<file path="config.mk">
export PLATFORM = ihp-sg13g2
export DESIGN_NAME = load_store_unit_flat
export DESIGN_NICKNAME = d
export VERILOG_FILES = /design/src/rtl/lsu_pkg.sv /design/src/rtl/load_store_unit_if.sv /design/src/rtl/lsu_lane.sv /design/src/rtl/load_store_unit.sv /design/src/flat_wrapper.sv
export SDC_FILE = /design/constraint.sdc
export NUM_CORES = 1
export LEC_CHECK = 0
export ABC_AREA = 1
export BUFFER_PORTS_ARGS = -buffer_cell sg13g2_buf_2
export CAP_MARGIN = 20
export CORE_MARGIN = 24
export CORE_UTILIZATION = 48
export DETAILED_ROUTE_END_ITERATION = 7
export PLACE_DENSITY_LB_ADDON = 0.1
export SYNTH_ARGS = -nofsm -noshare
export SYNTH_HDL_FRONTEND = slang
export SYNTH_SLANG_ARGS = --single-unit
export TNS_END_PERCENT = 1
</file>
<file path="constraint.sdc">
create_clock -name clk -period 2.7 [get_ports clk]
set_clock_uncertainty 0.15 [all_clocks]
set_input_delay 0.27 -clock clk [delete_from_list [all_inputs] [get_ports clk]]
set_output_delay 0.27 -clock clk [all_outputs]
set_load 0.01 [all_outputs]
</file>
<file path="src/rtl/lsu_pkg.sv">
// Shared definitions for the load/store unit: size encodings, FSM states
// and the alignment check used when a request is accepted.
package lsu_pkg;

    localparam logic [1:0] SZ_BYTE = 2'b00;
    localparam logic [1:0] SZ_HALF = 2'b01;
    localparam logic [1:0] SZ_WORD = 2'b10;
    localparam logic [1:0] SZ_RSVD = 2'b11;

    typedef enum logic [1:0] {
        ST_IDLE  = 2'b00,
        ST_READ  = 2'b01,
        ST_WRITE = 2'b10,
        ST_DONE  = 2'b11
    } lsu_state_e;

    // Reserved size is treated as a fault alongside real misalignment.
    function automatic logic access_fault(input logic [1:0] size, input logic [1:0] lo);
        logic f;
        case (size)
            SZ_BYTE: f = 1'b0;
            SZ_HALF: f = lo[0];
            SZ_WORD: f = (lo != 2'b00);
            default: f = 1'b1;
        endcase
        return f;
    endfunction

endpackage

</file>
<file path="src/rtl/load_store_unit_if.sv">
// CPU-side request bus and word-memory port of the load/store unit.
interface load_store_unit_if #(parameter int ADDR_W = 32);
  logic              i_req;
  logic              i_we;
  logic [1:0]        i_size;
  logic              i_unsigned;
  logic [ADDR_W-1:0] i_addr;
  logic [31:0]       i_wData;
  logic              o_ready;
  logic              o_done;
  logic              o_fault;
  logic [31:0]       o_rData;
  logic              o_DMem_we;
  logic [ADDR_W-1:0] o_DMem_addr;
  logic [31:0]       o_DMem_wData;
  logic [31:0]       i_DMem_rData;

  modport master (
    output i_req, i_we, i_size, i_unsigned, i_addr, i_wData, i_DMem_rData,
    input  o_ready, o_done, o_fault, o_rData, o_DMem_we, o_DMem_addr, o_DMem_wData
  );

  modport slave (
    input  i_req, i_we, i_size, i_unsigned, i_addr, i_wData, i_DMem_rData,
    output o_ready, o_done, o_fault, o_rData, o_DMem_we, o_DMem_addr, o_DMem_wData
  );
endinterface

</file>
<file path="src/rtl/lsu_lane.sv">
// Little-endian lane logic: load extraction with sign/zero extension and
// sub-word store merge into the previously read word.
module lsu_lane
  import lsu_pkg::*;
(
  input  logic [1:0]  size,
  input  logic        is_unsigned,
  input  logic [1:0]  lane,
  input  logic [31:0] rd_word,
  input  logic [31:0] old_word,
  input  logic [31:0] st_data,
  output logic [31:0] load_val,
  output logic [31:0] merge_word
);

  logic [7:0]  byte_s;
  logic [15:0] half_s;

  // Select the addressed byte and halfword from the read word.
  always_comb begin
    byte_s = 8'h00;
    case (lane)
      2'd0:    byte_s = rd_word[7:0];
      2'd1:    byte_s = rd_word[15:8];
      2'd2:    byte_s = rd_word[23:16];
      2'd3:    byte_s = rd_word[31:24];
      default: byte_s = 8'h00;
    endcase
    if (lane[1]) begin
      half_s = rd_word[31:16];
    end else begin
      half_s = rd_word[15:0];
    end
  end

  // Extend the selected lane; full words pass through unmodified.
  always_comb begin
    load_val = rd_word;
    case (size)
      SZ_BYTE: load_val = {{24{~is_unsigned & byte_s[7]}}, byte_s};
      SZ_HALF: load_val = {{16{~is_unsigned & half_s[15]}}, half_s};
      default: load_val = rd_word;
    endcase
  end

  // Replace only the addressed lane of the old word for sub-word stores.
  always_comb begin
    merge_word = st_data;
    case (size)
      SZ_BYTE: begin
        merge_word = old_word;
        case (lane)
          2'd0:    merge_word[7:0]   = st_data[7:0];
          2'd1:    merge_word[15:8]  = st_data[7:0];
          2'd2:    merge_word[23:16] = st_data[7:0];
          2'd3:    merge_word[31:24] = st_data[7:0];
          default: merge_word = old_word;
        endcase
      end
      SZ_HALF: begin
        merge_word = old_word;
        if (lane[1]) begin
          merge_word[31:16] = st_data[15:0];
        end else begin
          merge_word[15:0] = st_data[15:0];
        end
      end
      default: merge_word = st_data;
    endcase
  end

endmodule

</file>
<file path="src/rtl/load_store_unit.sv">
// Multi-cycle load/store sequencer: turns byte/half/word accesses into
// aligned word transactions, with read-modify-write for sub-word stores.
module load_store_unit
  import lsu_pkg::*;
#(
  parameter int ADDR_W = 32
) (
  input  logic             clk,
  input  logic             rst,
  load_store_unit_if.slave bus
);

  lsu_state_e        state_r;
  logic              we_r;
  logic [1:0]        size_r;
  logic              uns_r;
  logic [ADDR_W-1:0] addr_r;
  logic [31:0]       wdata_r;
  logic [31:0]       old_r;
  logic [31:0]       rdata_r;
  logic              fault_r;

  logic [31:0]       load_val_s;
  logic [31:0]       merge_s;
  logic              mem_active_s;

  lsu_lane u_lane (
    .size        (size_r),
    .is_unsigned (uns_r),
    .lane        (addr_r[1:0]),
    .rd_word     (bus.i_DMem_rData),
    .old_word    (old_r),
    .st_data     (wdata_r),
    .load_val    (load_val_s),
    .merge_word  (merge_s)
  );

  // Sequencer state, latched request and result registers.
  always_ff @(posedge clk or posedge rst) begin
    if (rst) begin
      state_r <= ST_IDLE;
      we_r    <= 1'b0;
      size_r  <= SZ_BYTE;
      uns_r   <= 1'b0;
      addr_r  <= '0;
      wdata_r <= 32'h0000_0000;
      old_r   <= 32'h0000_0000;
      rdata_r <= 32'h0000_0000;
      fault_r <= 1'b0;
    end else begin
      case (state_r)
        ST_IDLE: begin
          if (bus.i_req) begin
            we_r    <= bus.i_we;
            size_r  <= bus.i_size;
            uns_r   <= bus.i_unsigned;
            addr_r  <= bus.i_addr;
            wdata_r <= bus.i_wData;
            if (access_fault(bus.i_size, bus.i_addr[1:0])) begin
              fault_r <= 1'b1;
              state_r <= ST_DONE;
            end else begin
              fault_r <= 1'b0;
              if (bus.i_we && (bus.i_size == SZ_WORD)) begin
                state_r <= ST_WRITE;
              end else begin
                state_r <= ST_READ;
              end
            end
          end else begin
            state_r <= ST_IDLE;
          end
        end
        ST_READ: begin
          old_r <= bus.i_DMem_rData;
          if (we_r) begin
            state_r <= ST_WRITE;
          end else begin
            rdata_r <= load_val_s;
            state_r <= ST_DONE;
          end
        end
        ST_WRITE: state_r <= ST_DONE;
        ST_DONE:  state_r <= ST_IDLE;
        default:  state_r <= ST_IDLE;
      endcase
    end
  end

  // Memory strobes are pure state decodes, so reset kills them at once.
  assign mem_active_s     = (state_r == ST_READ) || (state_r == ST_WRITE);
  assign bus.o_ready      = (state_r == ST_IDLE);
  assign bus.o_done       = (state_r == ST_DONE);
  assign bus.o_fault      = (state_r == ST_DONE) && fault_r;
  assign bus.o_rData      = rdata_r;
  assign bus.o_DMem_we    = (state_r == ST_WRITE);
  assign bus.o_DMem_addr  = mem_active_s ? {addr_r[ADDR_W-1:2], 2'b00} : '0;
  assign bus.o_DMem_wData = (state_r == ST_WRITE) ? merge_s : 32'h0000_0000;

endmodule

</file>
<file path="src/flat_wrapper.sv">
// flat-port wrapper written by rule: the top's interface ports become plain ports
module load_store_unit_flat import lsu_pkg::*;
#(
  parameter int ADDR_W = 32
)
  (clk, rst, bus_i_req, bus_i_we, bus_i_size, bus_i_unsigned, bus_i_addr, bus_i_wData, bus_i_DMem_rData, bus_o_ready, bus_o_done, bus_o_fault, bus_o_rData, bus_o_DMem_we, bus_o_DMem_addr, bus_o_DMem_wData);
  load_store_unit_if #(.ADDR_W(ADDR_W)) bus_i ();
  input  logic clk;
  input  logic rst;
  input wire logic [$bits(bus_i.i_req)-1:0] bus_i_req;
  input wire logic [$bits(bus_i.i_we)-1:0] bus_i_we;
  input wire logic [$bits(bus_i.i_size)-1:0] bus_i_size;
  input wire logic [$bits(bus_i.i_unsigned)-1:0] bus_i_unsigned;
  input wire logic [$bits(bus_i.i_addr)-1:0] bus_i_addr;
  input wire logic [$bits(bus_i.i_wData)-1:0] bus_i_wData;
  input wire logic [$bits(bus_i.i_DMem_rData)-1:0] bus_i_DMem_rData;
  output wire logic [$bits(bus_i.o_ready)-1:0] bus_o_ready;
  output wire logic [$bits(bus_i.o_done)-1:0] bus_o_done;
  output wire logic [$bits(bus_i.o_fault)-1:0] bus_o_fault;
  output wire logic [$bits(bus_i.o_rData)-1:0] bus_o_rData;
  output wire logic [$bits(bus_i.o_DMem_we)-1:0] bus_o_DMem_we;
  output wire logic [$bits(bus_i.o_DMem_addr)-1:0] bus_o_DMem_addr;
  output wire logic [$bits(bus_i.o_DMem_wData)-1:0] bus_o_DMem_wData;
  assign bus_i.i_req = bus_i_req;
  assign bus_i.i_we = bus_i_we;
  assign bus_i.i_size = bus_i_size;
  assign bus_i.i_unsigned = bus_i_unsigned;
  assign bus_i.i_addr = bus_i_addr;
  assign bus_i.i_wData = bus_i_wData;
  assign bus_i.i_DMem_rData = bus_i_DMem_rData;
  assign bus_o_ready = bus_i.o_ready;
  assign bus_o_done = bus_i.o_done;
  assign bus_o_fault = bus_i.o_fault;
  assign bus_o_rData = bus_i.o_rData;
  assign bus_o_DMem_we = bus_i.o_DMem_we;
  assign bus_o_DMem_addr = bus_i.o_DMem_addr;
  assign bus_o_DMem_wData = bus_i.o_DMem_wData;
  load_store_unit #(.ADDR_W(ADDR_W)) u_core (.clk(clk), .rst(rst), .bus(bus_i));
endmodule
</file>
## Word level (Yosys, flattened, before mapping)

Cells that the tools add are included.

- Output and inout port bits: 100
- Memories: 0
- Bits in writable memories: 0
- Register bits: 135
- Memory bits (read-only): 0
- Latch bits: 0
- Input bits: 103
- Word-level logic and storage cells: 53

- Add/sub/neg operators: 0
- Shift operators: 0
- Bitwise logic cells: 4
- Magnitude comparators: 0
- Equality and inequality tests: 9
- Div/mod/pow operators: 0
- Mux-type cells: 21
- $mul: 0
- Reduce and logical (&&, ||, !) cells: 10

Operators with widths:

| operator | number |
|---|---|
| case mux 32 bit (2 select lines) | 2 |
| two-way mux 32 bit | 2 |
| two-way mux 16 bit | 3 |
| two-way mux 8 bit | 4 |
| case mux 8 bit (4 select lines) | 1 |
| equality test 2 bit (second input constant) | 5 |
| equality test 2 x 1 -> 1 bit (second input constant) | 4 |
| zero test 2 bit | 4 |
| case mux 2 bit (4 select lines) | 1 |
| two-way mux 2 bit | 3 |
| two-way mux 1 bit | 4 |
| AND reduction 2 bit | 2 |
| case mux 1 bit (3 select lines) | 1 |
| bitwise AND 1 bit | 2 |
| logical AND 1 bit | 2 |
| NOT 1 bit | 2 |
| nonzero test 2 bit | 1 |
| logical OR 1 bit | 1 |

## Depth between registers and ports, before layout

Gate-level depths: netlist (run 1).

- Word-level depth: 7
- Depth in mapped cells: 11
- Depth with buffers taken out: 8

## Modules after synthesis

From an unflattened synthesis (run 1), not the netlist that was laid out.

- Cells, all modules: 840
- Area total of the unflattened synthesis: 12942.8 µm²

Modules (own cells, without submodules):

| module | sequential area each (µm²) | area an instance (µm²) | instances | cells each |
|---|---|---|---|---|
| load_store_unit | 6613.5 | 10861.0 | 1 | 597 |
| lsu_lane | 0.0 | 2081.8 | 1 | 243 |

## Worst setup path before layout (run 1)

OpenSTA, ideal clock, no wires.

- Kind: register to output
- From: reg u_core.size_r[1]
- To: out bus_o_DMem_wData[10]
- Setup slack: 1408 ps
- Data required time: 2280 ps
- Arrival time: 872 ps
- Stages on the path, launching flop included: 9
- Buffers on the path: 1
- Path through: dfrbpq_1 -> nor2_2 -> inv_2 -> nand2_1 -> buf_4 -> inv_2 -> nor2_2 -> nand2_1 -> a21oi_1

- Cells in the longest elaborated chain, start to end: 3
- Elaborated cells between the ends (all ways): 4
- Classes of those cells: eq/ne: 1; mux: 2; reduce/logical: 1

Ends and longest elaborated chain:

| element | line | text |
|---|---|---|
| start, declared | load_store_unit.sv:15 | `logic [1:0] size_r;` |
| start signal, assigned | load_store_unit.sv:55 | `size_r <= bus.i_size;` |
| equality test 2 x 1 -> 1 bit or zero test 2 bit (tied branches) | lsu_lane.sv:49 | `case (size)` |
| case mux 32 bit (2 select lines) (*) | lsu_lane.sv:49 |  |
| two-way mux 32 bit (*) | load_store_unit.sv:98 | `assign bus.o_DMem_wData = (state_r == ST_WRITE) ? merge_s : 32'h0000_0000;` |
| end, declared | flat_wrapper.sv:23 | `output wire logic [$bits(bus_i.o_DMem_wData)-1:0] bus_o_DMem_wData;` |

Mark *: on every way between the ends. The rest lies on a longest branch, timed or not.

## Final worst setup path (run 1)

- From: reg u_core.size_r[1]
- To: out bus_o_DMem_wData[6]

The elaborated chain is that of the path after synthesis.

==> summary.txt, run 1 <==
Clocking
  – Clk Latency, worst-skew pair: 370 ps
  – Num CTS Buffers: 49
  – CTS sink cnt: 135
  – Htree depth: 5
  – CTS tree: done
  – CTS clk-pin slew, worst paths: 30 ps
  – Clk buf depth: 3
  – Clk root buf: buf_8
  – Post_cts resized: 0

Logic synthesis
  – Library cells used by synthesis: 26
  – Sequential fraction of the synthesis area: 54.4%
  – Post-Synthesis Cells: 759
  – Synthesized flop and latch total: 135
  – Post-Syn Area: 0.0122 mm^2
  – Main area contributors after synthesis: dfrbpq_1, a21oi_1, nor2_1, mux2_1, o21ai_1
  – Synth warn: 1
  – Dominant cell type by area after synthesis: dfrbpq_1
  – Top FF cell, synth: dfrbpq_1
  – Area share of the largest cell type after synthesis: 54.4%
  – Mean Syn Cell Area: 16.0 um^2

Routing
  – Vias per inst: 5.81
  – WL/cell: 29.3 um
  – DRT Pass-1 Iters: 4
  – Wirelength, routed: 33900 um
  – Vias: 6724
  – Initial DRC count: 440
  – Post-route DRC: 0
  – Detail Route Antenna Nets: 0

Floorplanning
  – Initial Utilization: 49.4%
  – Die width: 207 um
  – Tap Count: 0
  – Ports: 203
  – Die Ht: 207 um
  – Die Area: 0.0429 mm^2
  – CORE AREA: 0.0246 mm^2
  – Row count: 41

Placed design
  – Port-buffer cells: 200
  – Cell Count Post-Placement: 1001
  – Placed Area: 0.0142 mm^2
  – Placer Congestion: 0.591
  – HPWL after DPL: 26400 um

Global route
  – Initial antenna violation count: 0
  – Vias in the first global route: 7054
  – GR Util All Layers: 10.6%
  – Largest net degree at the start of global routing: 17
  – First-pass GRT wire length: 51000 um
  – Gr ovfl total: 0

Power and ir drop
  – Switch share: 29.5%
  – Pwr per Cell Area: 591 mW/mm^2
  – LEAKAGE: 607 nW
  – Gate power share: 32.8%
  – Flop pwr share: 43.1%
  – NetSw: 3.03 mW
  – Int Pwr: 7.25 mW
  – Worst vdd ir: 0.00551 V
  – Clock Power Share: 24.2%

Critical path
  – CP startpoint: u_core.size_r[1]$_DFFE_PP0P_
  – Kind of critical path: reg -> out
  – Worst r2r src: u_core.state_r[0]$_DFF_PP0_
  – Critical Path AT: 1690 ps
  – CP Data Required Time: 2280 ps
  – Crit-path max FO: 8
  – Worst setup SP type: flop
  – R2R Setup Slk: 1140 ps
  – Crit. End Element: primary output

Timing
  – Max-fanout violation count: 1
  – RSZ-0062 raised after global routing: no
  – Fin crit period: 2110 ps
  – Max Fclk: 0.473 GHz
  – Finish-stage setup viols: 0
  – Worst-margin pin slew: 361 ps
  – Fin. Hold Viols: 0
  – Total Neg Setup Slack: 0 ps
  – Relative slew margins: 85.6%
  – Final Max Slew Viols: 0
  – Period utilization: 78.3%

Layout
  – Final net count: 1255
  – Area added between synthesis and finish: 42.9%
  – Post-route cell area: 0.0174 mm^2
  – Non-Filler Instances: 1157
  – Commonest non-fill, non-tap cell in the layout: buf_2
  – Commonest non-fill, non-tap cells in the layout: buf_2, dfrbpq_1, nor2_1
  – Share of cells above drive strength 1: 22.8%
  – N_diodes: 0

Worst hold path
  – Hold WC Path Type: in -> reg
  – Min-delay src: bus_i_req

Run status
  – Status: complete, but fails checks
  – Failing checks: max-fanout violations

Run
  – Max Cap Viol: 0
## power by group through the flow
stage,sequential [mW],combinational (mW),clock (mW)
2_1_floorplan,4.33,1.99,0
3_3_place_gp,4.43,3.17,0
3_5_place_dp,4.44,3.23,0
4_1_cts,4.43,3.34,2.50
5_1_grt,4.50,3.72,2.60
6_report,4.43,3.37,2.48
## registers in the layout (all words and copies together), names as in the netlist
| signal | count |
|---|---|
| u_core.we_r | 1 |
| u_core.addr_r | 32 |
| u_core.old_r | 32 |
| u_core.bus.o_rData | 32 |
| u_core.fault_r | 1 |
| u_core.wdata_r | 32 |
| u_core.uns_r | 1 |
| u_core.size_r | 2 |
| u_core.state_r | 2 |
## worst max-delay path: stages, from the launching register on
cell and delay (ps):
dfrbpq_1 300, inv_4 90, nand2_2 80, inv_1 40
a21oi_1 130, buf_1 190, buf_1 200, o21ai_1 90
a21oi_1 100, buf_2 110
## cells by family (layout without fill, tap and decap cells)
logic type             after synthesis  after routing  synth area share [%]
AOI/OAI and AO/OA                  192            192                  15.2
DFF                                135            135                  54.4
other                                1              2                0.0597
buffers and inverters              137            534                  7.58
and+or+nand+nor                    253            253                  16.7
muxes                               41             41                  6.12
## timing repair
| item | 4_1_cts | 5_1_grt |
|---|---|---|
| setup buffers | 0 | 0 |
| setup endpoints to repair | 0 | 0 |
| hold buffers | 100 | 0 |
| hold endpoints to repair | 106 | 0 |
## synthesized netlist by cell type, types with 2 or more instances
library cell  count
nor2b_1          33
nor2_1          106
nor2_2            4
dfrbpq_1        135
nand2_2           2
a21o_1            2
mux2_1           41
buf_4             3
a221oi_1         10
a21oi_1          97
buf_1            27
a22oi_1          21
buf_8             2
inv_1            86
nand2b_1         25
nand2_1          52
o21ai_1          61
buf_2            14
inv_2             4
nand3_1           3
nor3_1           26
## worst paths after layout
check	endpoint	cells after the start
min in group asynchronous	u_core.old_r[0]$_DFFE_PP0P_	3
worst max register to register	u_core.bus.o_rData[4]$_DFFE_PP0P_	10
worst min register to register	u_core.addr_r[2]$_DFFE_PP0P_	2
worst max-delay path	bus_o_DMem_wData[6]	9
worst min-delay path	u_core.we_r$_DFFE_PP0P_	3
max in group asynchronous	u_core.old_r[26]$_DFFE_PP0P_	5
## layer usage
layer | routed length (um) | vias to the layer above | global-route usage [%] | share of wire [%]
Metal5 | 62 | - | 0 | 0.18
Metal4 | 1150 | 7 | 0.0620 | 3.4
Metal3 | 15000 | 213 | 16.9 | 44
Metal2 | 17700 | 3105 | 26.5 | 52
Metal1 | - | 3399 | - | -
## area by class of cell
class	instances	area, um^2
fillers	1130	7240
clock buffers	49	1500
clock inverters	7	38.1
multi-input cells	486	4620
flip-flops and latches	135	6610
tie cells	2	14.5
repair buffers	387	4080
inverters	91	510
## metrics by stage
stage / power (mW) / hold WS, ps / utilization (%) / setup slack [ps]
2_1_floorplan: 6.31 / 119 / - / 893
3_3_place_gp: 7.60 / 128 / 57.7 / 1100
3_5_place_dp: 7.68 / 132 / 57.7 / 993
4_1_cts: 10.3 / 6.64 / 70.6 / 594
5_1_grt: 10.8 / 8.57 / 70.6 / 457
6_report: 10.3 / 31.2 / 70.6 / 585
(Power assumes the default switching activity.)
==> inputs of run 2 (changes only) <==
- ABC_AREA: 1 -> 0
- clock period: 2.7 -> 1.9 ns (I/O delays scaled with it)
==> run 2 against run 1 <==
The run still ends with max-fanout violations unresolved. Sequential cell count is the same. Final area rose by 0.93%. Critical path depth shrank 4. Worst setup slack got worse by 490 ps. Count of clock-buffer cells in the layout is the same. Sequential share of layout area down 0.34 points. Total power rose by 45%. Final cell count down 11%. Synthesized cell count fell by 16%.
==> summary.txt, run 2 <==
Run status
  – Failing checks: max-fanout violations (unchanged)
  – Status: complete, but fails checks (unchanged)

Power and ir drop
  – LEAKAGE: 626 nW (was 607 nW)
  – Int Pwr: 10.8 mW (was 7.25 mW)
  – Switch share: 27.3% (was 29.5%)
  – NetSw: 4.06 mW (was 3.03 mW)
  – Flop pwr share: 43.4% (was 43.1%)
  – Worst vdd ir: 0.0186 V (was 0.00551 V)
  – Gate power share: 32.7% (was 32.8%)
  – Clock Power Share: 23.9% (was 24.2%)
  – Pwr per Cell Area: 849 mW/mm^2 (was 591 mW/mm^2)

Routing
  – Wirelength, routed: 33700 um (was 33900 um)
  – Metal2 wire length: 17300 um (was 17700 um)
  – Initial DRC count: 341 (was 440)
  – Metal4 WL post-DR: 1180 um (was 1150 um)
  – Vias: 6255 (was 6724)
  – Vias per inst: 6.06 (was 5.81)
  – DRT Pass-1 Iters: 5 (was 4)
  – Detail Route Antenna Nets: 0 (unchanged)
  – Post-route DRC: 0 (unchanged)
  – WL Metal3: 15300 um (was 15000 um)
  – WL/cell: 32.7 um (was 29.3 um)

Floorplanning
  – Die Ht: 208 um (was 207 um)
  – Die Area: 0.0434 mm^2 (was 0.0429 mm^2)
  – Initial Utilization: 49.7% (was 49.4%)
  – CORE AREA: 0.0248 mm^2 (was 0.0246 mm^2)
  – Die width: 208 um (was 207 um)
  – Ports: 203 (unchanged)
  – Row count: 41 (unchanged)
  – Tap Count: 0 (unchanged)

Layout
  – Commonest non-fill, non-tap cell in the layout: buf_2 (unchanged)
  – Post-route cell area: 0.0175 mm^2 (was 0.0174 mm^2)
  – Area of the multi-input gates: 0.00502 mm^2 (was 0.00462 mm^2)
  – Share of cells above drive strength 1: 26.3% (was 22.8%)
  – Area added between synthesis and finish: 42.0% (was 42.9%)
  – Non-Filler Instances: 1033 (was 1157)
  – Final net count: 1131 (was 1255)
  – Commonest non-fill, non-tap cells in the layout: buf_2, dfrbpq_1, mux2_1 (was buf_2, dfrbpq_1, nor2_1)
  – Register area: 0.00662 mm^2 (was 0.00661 mm^2)
  – N_diodes: 0 (unchanged)
  – Fill cell count: 1087 (was 1130)

Logic synthesis
  – Area share of the largest cell type after synthesis: 53.5% (was 54.4%)
  – Post-Synthesis Cells: 640 (was 759)
  – Dominant cell type by area after synthesis: dfrbpq_1 (unchanged)
  – Most common cell in the synthesized netlist: dfrbpq_1 (unchanged)
  – Synthesized flop and latch total: 135 (unchanged)
  – Synth warn: 1 (unchanged)
  – Top FF cell, synth: dfrbpq_1 (unchanged)
  – Mean Syn Cell Area: 19.3 um^2 (was 16.0 um^2)
  – Main area contributors after synthesis: dfrbpq_1, mux2_1, nand2_1, a22oi_1, a21oi_1 (was dfrbpq_1, a21oi_1, nor2_1, mux2_1, o21ai_1)
  – Most frequent cells after synthesis: dfrbpq_1, mux2_1, nand2_1, a21oi_1, nand3_1 (was dfrbpq_1, nor2_1, a21oi_1, inv_1, o21ai_1)
  – Sequential fraction of the synthesis area: 53.5% (was 54.4%)
  – Library cells used by synthesis: 29 (was 26)
  – Post-Syn Area: 0.0124 mm^2 (was 0.0122 mm^2)

Critical path
  – Worst r2r src: u_core.state_r[1]$_DFF_PP0_ (was u_core.state_r[0]$_DFF_PP0_)
  – Crit Reg-Reg Endpoint: u_core.old_r[2]$_DFFE_PP0P_ (was u_core.bus.o_rData[4]$_DFFE_PP0P_)
  – Critical Path AT: 1470 ps (was 1690 ps)
  – Kind of critical path: reg -> out (unchanged)
  – CP Data Required Time: 1560 ps (was 2280 ps)
  – Crit-path max FO: 8 (unchanged)
  – R2r worst-path depth: 5 (was 10)
  – Crit. End Element: primary output (unchanged)
  – Worst setup SP type: flop (unchanged)
  – R2R Setup Slk: 330 ps (was 1140 ps)

Timing
  – Fin crit period: 1810 ps
  – Worst-margin pin slew: 360 ps (was 361 ps)
  – Post-route setup slack: 93.0 ps (was 585 ps)
  – Max-fanout violation count: 1 (unchanged)
  – Max Fclk: 0.553 GHz
  – Finish-stage setup viols: 0 (unchanged)
  – Total Neg Setup Slack: 0 ps (unchanged)
  – Worst hold margin: 147 ps (was 31.2 ps)
  – Fin. Hold Viols: 0 (unchanged)
  – Relative slew margins: 85.6% (about the same)
  – Period utilization: 95.1%
  – Final Max Slew Viols: 0 (unchanged)

Global route
  – Vias in the first global route: 6782 (was 7054)
  – Largest net degree at the start of global routing: 17 (unchanged)
  – First-pass GRT wire length: 50000 um (was 51000 um)
  – Gr ovfl total: 0 (unchanged)
  – GR Util All Layers: 10.3% (was 10.6%)
  – Initial antenna violation count: 0 (unchanged)

Placed design
  – Setup WS pre-CTS: 350 ps (was 993 ps)
  – Cell Count Post-Placement: 872 (was 1001)
  – HPWL after DPL: 25400 um (was 26400 um)
  – Placed Area: 0.0143 mm^2 (was 0.0142 mm^2)
  – Placer Congestion: 0.593 (was 0.591)
  – Port-buffer cells: 200 (unchanged)

Clocking
  – Clk root buf: buf_8 (unchanged)
  – CTS sink cnt: 135 (unchanged)
  – Num CTS Buffers: 49 (unchanged)
  – Clk Latency, worst-skew pair: 370 ps (about the same)
  – CTS tree: done (unchanged)
  – Htree depth: 5 (unchanged)
  – CTS clk-pin slew, worst paths: 30 ps (about the same)
  – Clk buf depth: 3 (unchanged)

Worst hold path
  – Worst Hold Path EP: u_core.bus.o_rData[11]$_DFFE_PP0P_ (was u_core.we_r$_DFFE_PP0P_)
  – Hold WC Path Type: reg -> reg (was in -> reg)
  – Worst hold path depth: 2 (was 3)
  – Min-delay src: u_core.bus.o_rData[11]$_DFFE_PP0P_ (was bus_i_req)

Run
  – Max Cap Viol: 0 (unchanged)
[run 2: kinds of logic (layout without fill, tap and decap cells)]
kind of cell	Yosys count	count (layout)	share of synthesized area [%]
AO/OA/AOI/OAI	91	91	7.49
buffers and inverters	85	477	5.96
flip-flops	135	135	53.5
multiplexers	125	125	18.4
other	1	2	0.0588
AND/OR/NAND/NOR	203	203	14.6
[run 2: how the worst max path moves through the flow]
stage	startpoint	to	cells past startpoint	slack (ps)
global route	u_core.addr_r[1]$_DFFE_PP0P_	bus_o_DMem_wData[26]	5	-0.2
floorplan	rst	u_core.addr_r[0]$_DFFE_PP0P_	1	170
detailed placement	u_core.size_r[0]$_DFFE_PP0P_	bus_o_DMem_wData[2]	7	350
global placement	u_core.state_r[0]$_DFF_PP0_	bus_o_DMem_addr[23]	5	410
finish	u_core.addr_r[1]$_DFFE_PP0P_	bus_o_DMem_wData[26]	5	90
CTS	u_core.size_r[0]$_DFFE_PP0P_	bus_o_DMem_wData[2]	7	10
[run 2: layer usage]
layer   global-route usage [%]  vias to the layer above  share of wire [%]
Metal5                       0                        -              0.095
Metal4                   0.574                        9                3.5
Metal3                    16.5                      165                 45
Metal2                    25.3                     2962                 51
Metal1                       -                     3119                  -
[run 2: power by group through the flow]
stage	logic [mW]	registers, mW	clock network, mW
finish	4.87	6.46	3.55
CTS	4.83	6.47	3.57
detailed placement	4.65	6.48	0
global route	5.30	6.59	3.73
global placement	4.55	6.46	0
floorplan	3.18	6.26	0
[run 2: through the flow]
stage	util, %	total power [mW]
detailed placement	57.4	11.1
floorplan	-	9.44
CTS	70.5	14.9
global route	70.6	15.6
finish	70.6	14.9
global placement	57.4	11.0
[run 2: final cells by class]
type,count,share of cell area (%)
flip-flops and latches,135,37.7
inverters,29,0.910
repair buffers,392,23.9
multi-input cells,419,28.6
clock inverters,7,0.217
tie cells,2,0.0827
clock buffers,49,8.57
[run 2: worst max-delay path: stages, from the launching register on]
cell and delay [ps]:
dfrbpq_1 290, buf_1 270, mux2_1 220, a22oi_1 80, a21oi_1 130, buf_2 120
[run 2: what timing repair did]
| action | in CTS | in global routing |
|---|---|---|
| pin swaps | 0 | 1 |
| setup buffers | 0 | 1 |
| hold buffers | 104 | 0 |
| endpoints found under the setup margin | 20 | 47 |
| gates resized for setup | 3 | 7 |
| hold endpoints to repair | 131 | 0 |
==> inputs of run 3 (changes only) <==
- CORE_UTILIZATION: 48 -> 49
- SYNTH_HIERARCHICAL: unset -> 1
==> run 3 against run 2 <==
The flow still finishes with violations (max-fanout violations). Via count decreased by 5.2%. First-iteration DRC count is 19% lower. Sequential power is essentially flat. Die area is 1.7% higher. Hold slack got worse by 110 ps. Sequential cell count did not move. Critical endpoint is now bus_o_DMem_wData[2]. Largest cell class unchanged.
==> summary.txt, run 3 <==
Timing
  – Final Max Slew Viols: 0 (unchanged)
  – Worst hold margin: 34.8 ps (was 147 ps)
  – Fin. Hold Viols: 0 (unchanged)
  – Post-route setup slack: 47.4 ps (was 93.0 ps)
  – RSZ-0062 raised after global routing: yes
  – Relative slew margins: 85.2% (was 85.6%)
  – Max Fclk: 0.540 GHz (was 0.553 GHz)
  – Worst-margin pin slew: 371 ps (was 360 ps)
  – Fin crit period: 1850 ps (was 1810 ps)
  – Max-fanout violation count: 1 (unchanged)
  – Finish-stage setup viols: 0 (unchanged)
  – Period utilization: 97.5% (was 95.1%)

Floorplanning
  – Die Ht: 210 um (was 208 um)
  – Ports: 203 (unchanged)
  – Tap Count: 0 (unchanged)
  – Die Area: 0.0442 mm^2 (was 0.0434 mm^2)
  – Die width: 210 um (was 208 um)
  – Initial Utilization: 50.2% (was 49.7%)
  – Row count: 42 (was 41)
  – CORE AREA: 0.0257 mm^2 (was 0.0248 mm^2)

Layout
  – Final net count: 1106 (was 1131)
  – N_diodes: 0 (unchanged)
  – Commonest non-fill, non-tap cell in the layout: buf_2 (unchanged)
  – Final Util: 69.0% (was 70.6%)
  – Commonest non-fill, non-tap cells in the layout: buf_2, mux2_1, dfrbpq_1 (was buf_2, dfrbpq_1, mux2_1)
  – Share of cells above drive strength 1: 27.4% (was 26.3%)
  – Area added between synthesis and finish: 37.5% (was 42.0%)

Critical path
  – Crit-path max FO: 8 (unchanged)
  – CP max stage delay: 210 ps (was 290 ps)
  – Buf/Inv on CP: 3 (was 2)
  – Critical path cell sequence: nor2b_2, buf_8, o21ai_1, buf_4, mux2_1, and2_1, buf_2 (was buf_1, mux2_1, a22oi_1, a21oi_1, buf_2)
  – CP Data Required Time: 1560 ps (about the same)
  – CP delay by family, top: buffers and inverters (unchanged)
  – Kind of critical path: reg -> out (unchanged)
  – Crit. End Element: primary output (unchanged)
  – Critical Path AT: 1510 ps (was 1470 ps)
  – Worst setup SP type: flop (unchanged)
  – Critical path's slowest cell: dfrbpq_2 (was dfrbpq_1)

Power and ir drop
  – Pwr per Cell Area: 861 mW/mm^2 (was 849 mW/mm^2)
  – LEAKAGE: 678 nW (was 626 nW)
  – Worst vdd ir: 0.0130 V (was 0.0186 V)
  – Total Power: 15.3 mW (was 14.9 mW)

Global route
  – Largest net degree at the start of global routing: 17 (unchanged)
  – Vias in the first global route: 6449 (was 6782)
  – Initial antenna violation count: 0 (unchanged)
  – First-pass GRT wire length: 48700 um (was 50000 um)
  – Gr ovfl total: 0 (unchanged)
  – GR Util All Layers: 9.78% (was 10.3%)

Logic synthesis
  – Top FF cell, synth: dfrbpq_1 (unchanged)
  – Sequential fraction of the synthesis area: 51.3% (was 53.5%)
  – Post-Synthesis Cells: 611 (was 640)
  – Main area contributors after synthesis: dfrbpq_1, mux2_1, and2_1, buf_16, a22oi_1 (was dfrbpq_1, mux2_1, nand2_1, a22oi_1, a21oi_1)
  – Area share of the largest cell type after synthesis: 51.3% (was 53.5%)
  – Post-Syn Area: 0.0129 mm^2 (was 0.0124 mm^2)
  – Most frequent cells after synthesis: mux2_1, dfrbpq_1, and2_1, nand2_1 (was dfrbpq_1, mux2_1, nand2_1, a21oi_1, nand3_1)
  – Synthesized flop and latch total: 135 (unchanged)
  – Mean Syn Cell Area: 21.1 um^2 (was 19.3 um^2)
  – Dominant cell type by area after synthesis: dfrbpq_1 (unchanged)
  – Synth warn: 5 (was 1)
  – Most common cell in the synthesized netlist: mux2_1 (was dfrbpq_1)
  – Library cells used by synthesis: 26 (was 29)

Clocking
  – CTS tree: done (unchanged)
  – Num CTS Buffers: 49 (unchanged)
  – CTS sink cnt: 135 (unchanged)
  – Clk Latency, worst-skew pair: 370 ps (about the same)
  – CTS clk-pin slew, worst paths: 30 ps (about the same)
  – Clk root buf: buf_8 (unchanged)
  – Clk buf depth: 3 (unchanged)
  – Htree depth: 5 (unchanged)

Routing
  – Metal2 wire length: 17300 um (about the same)
  – WL Metal3: 14800 um (was 15300 um)
  – Wirelength, routed: 32900 um (was 33700 um)
  – Vias: 5932 (was 6255)
  – Detail Route Antenna Nets: 0 (unchanged)
  – Post-route DRC: 0 (unchanged)
  – WL/cell: 32.7 um (about the same)
  – Metal4 WL post-DR: 768 um (was 1180 um)
  – Vias per inst: 5.88 (was 6.06)
  – DRT Pass-1 Iters: 4 (was 5)
  – Initial DRC count: 276 (was 341)

Run status
  – Status: complete, but fails checks (unchanged)
  – Failing checks: max-fanout violations (unchanged)

Placed design
  – Setup WS pre-CTS: 246 ps (was 350 ps)
  – Port-buffer cells: 200 (unchanged)
  – Placer Congestion: 0.596 (was 0.593)
  – HPWL after DPL: 25200 um (was 25400 um)

Run
  – Max Cap Viol: 0 (unchanged)

Worst hold path
  – Hold WC Path Type: in -> async (was reg -> reg)
-- run 3: cell count changes after synthesis, moves of 29 or more --
cell,delta
mux2_1,+42
and2_1,+39
nand3_1,-37
nand2_1,-32
a21oi_1,-30
o21ai_1,+29
-- run 3: layout make-up --
class | count | area, um^2
multi-input cells | 399 | 5220
clock buffers | 49 | 1500
fillers | 1095 | 7950
inverters | 31 | 171
flip-flops and latches | 135 | 6620
repair buffers | 385 | 4170
clock inverters | 7 | 38.1
tie cells | 2 | 14.5
-- run 3: report_power, final --
| part | internal [mW] | switching [mW] | total, mW |
|---|---|---|---|
| Combinational | 2.88 | 2.39 | 5.28 |
| Clock | 2.50 | 1.02 | 3.52 |
| Sequential | 5.81 | 0.652 | 6.47 |
-- run 3: per-layer routing --
layer	vias to the layer above	global-route usage [%]	share of wire, %
Metal1	3004	-	-
Metal2	2826	24.3	53
Metal3	100	15.6	45
Metal4	2	0.158	2.3
Metal5	-	0	0.018
-- run 3: worst min-delay path: cells and delay by family --
kind	cells	cell delay (ps)
buffers and inverters	3	250
-- run 3: worst paths after layout --
| check | startpoint | end | slack [ps] | depth (start not counted) |
|---|---|---|---|---|
| worst min register to register | u_core/bus.o_rData[17]$_DFFE_PP0P_ | u_core/bus.o_rData[17]$_DFFE_PP0P_ | 160 | 1 |
| worst max-delay path | u_core/addr_r[0]$_DFFE_PP0P_ | bus_o_DMem_wData[2] | 50 | 7 |
| worst min-delay path | rst | u_core/bus.o_rData[13]$_DFFE_PP0P_ | 30 | 3 |
| worst max register to register | u_core/size_r[1]$_DFFE_PP0P_ | u_core/bus.o_rData[19]$_DFFE_PP0P_ | 320 | 6 |
| min in group clk | u_core/bus.o_rData[17]$_DFFE_PP0P_ | u_core/bus.o_rData[17]$_DFFE_PP0P_ | 160 | 1 |
| max in group asynchronous | rst | u_core/addr_r[5]$_DFFE_PP0P_ | 1070 | 5 |
-- run 3: logic make-up (layout without fill, tap and decap cells) --
group	Yosys count	after routing	share of synthesized area, %
mux	167	167	23.5
simple gates	146	146	10.2
flops	135	135	51.3
compound gates	86	86	6.76
buf+inv	76	472	8.22
other cells	1	2	0.0563
-- run 3: per-stage QoR --
step,area (um^2),setup TNS [ps],instances
after CTS,17700,0,1006
after detailed placement,14400,0,847
final,17700,0,1008
after global routing,17700,-346,1008
after global placement,14400,0,847
after floorplan,12900,0,612
-- run 3: timing repair --
action,CTS,global route
resized for setup,10,7
hold buffers,102,0
pin swaps,1,4
setup buffers,1,2
endpoints found under the setup margin,38,28
endpoints found under the hold margin,129,0
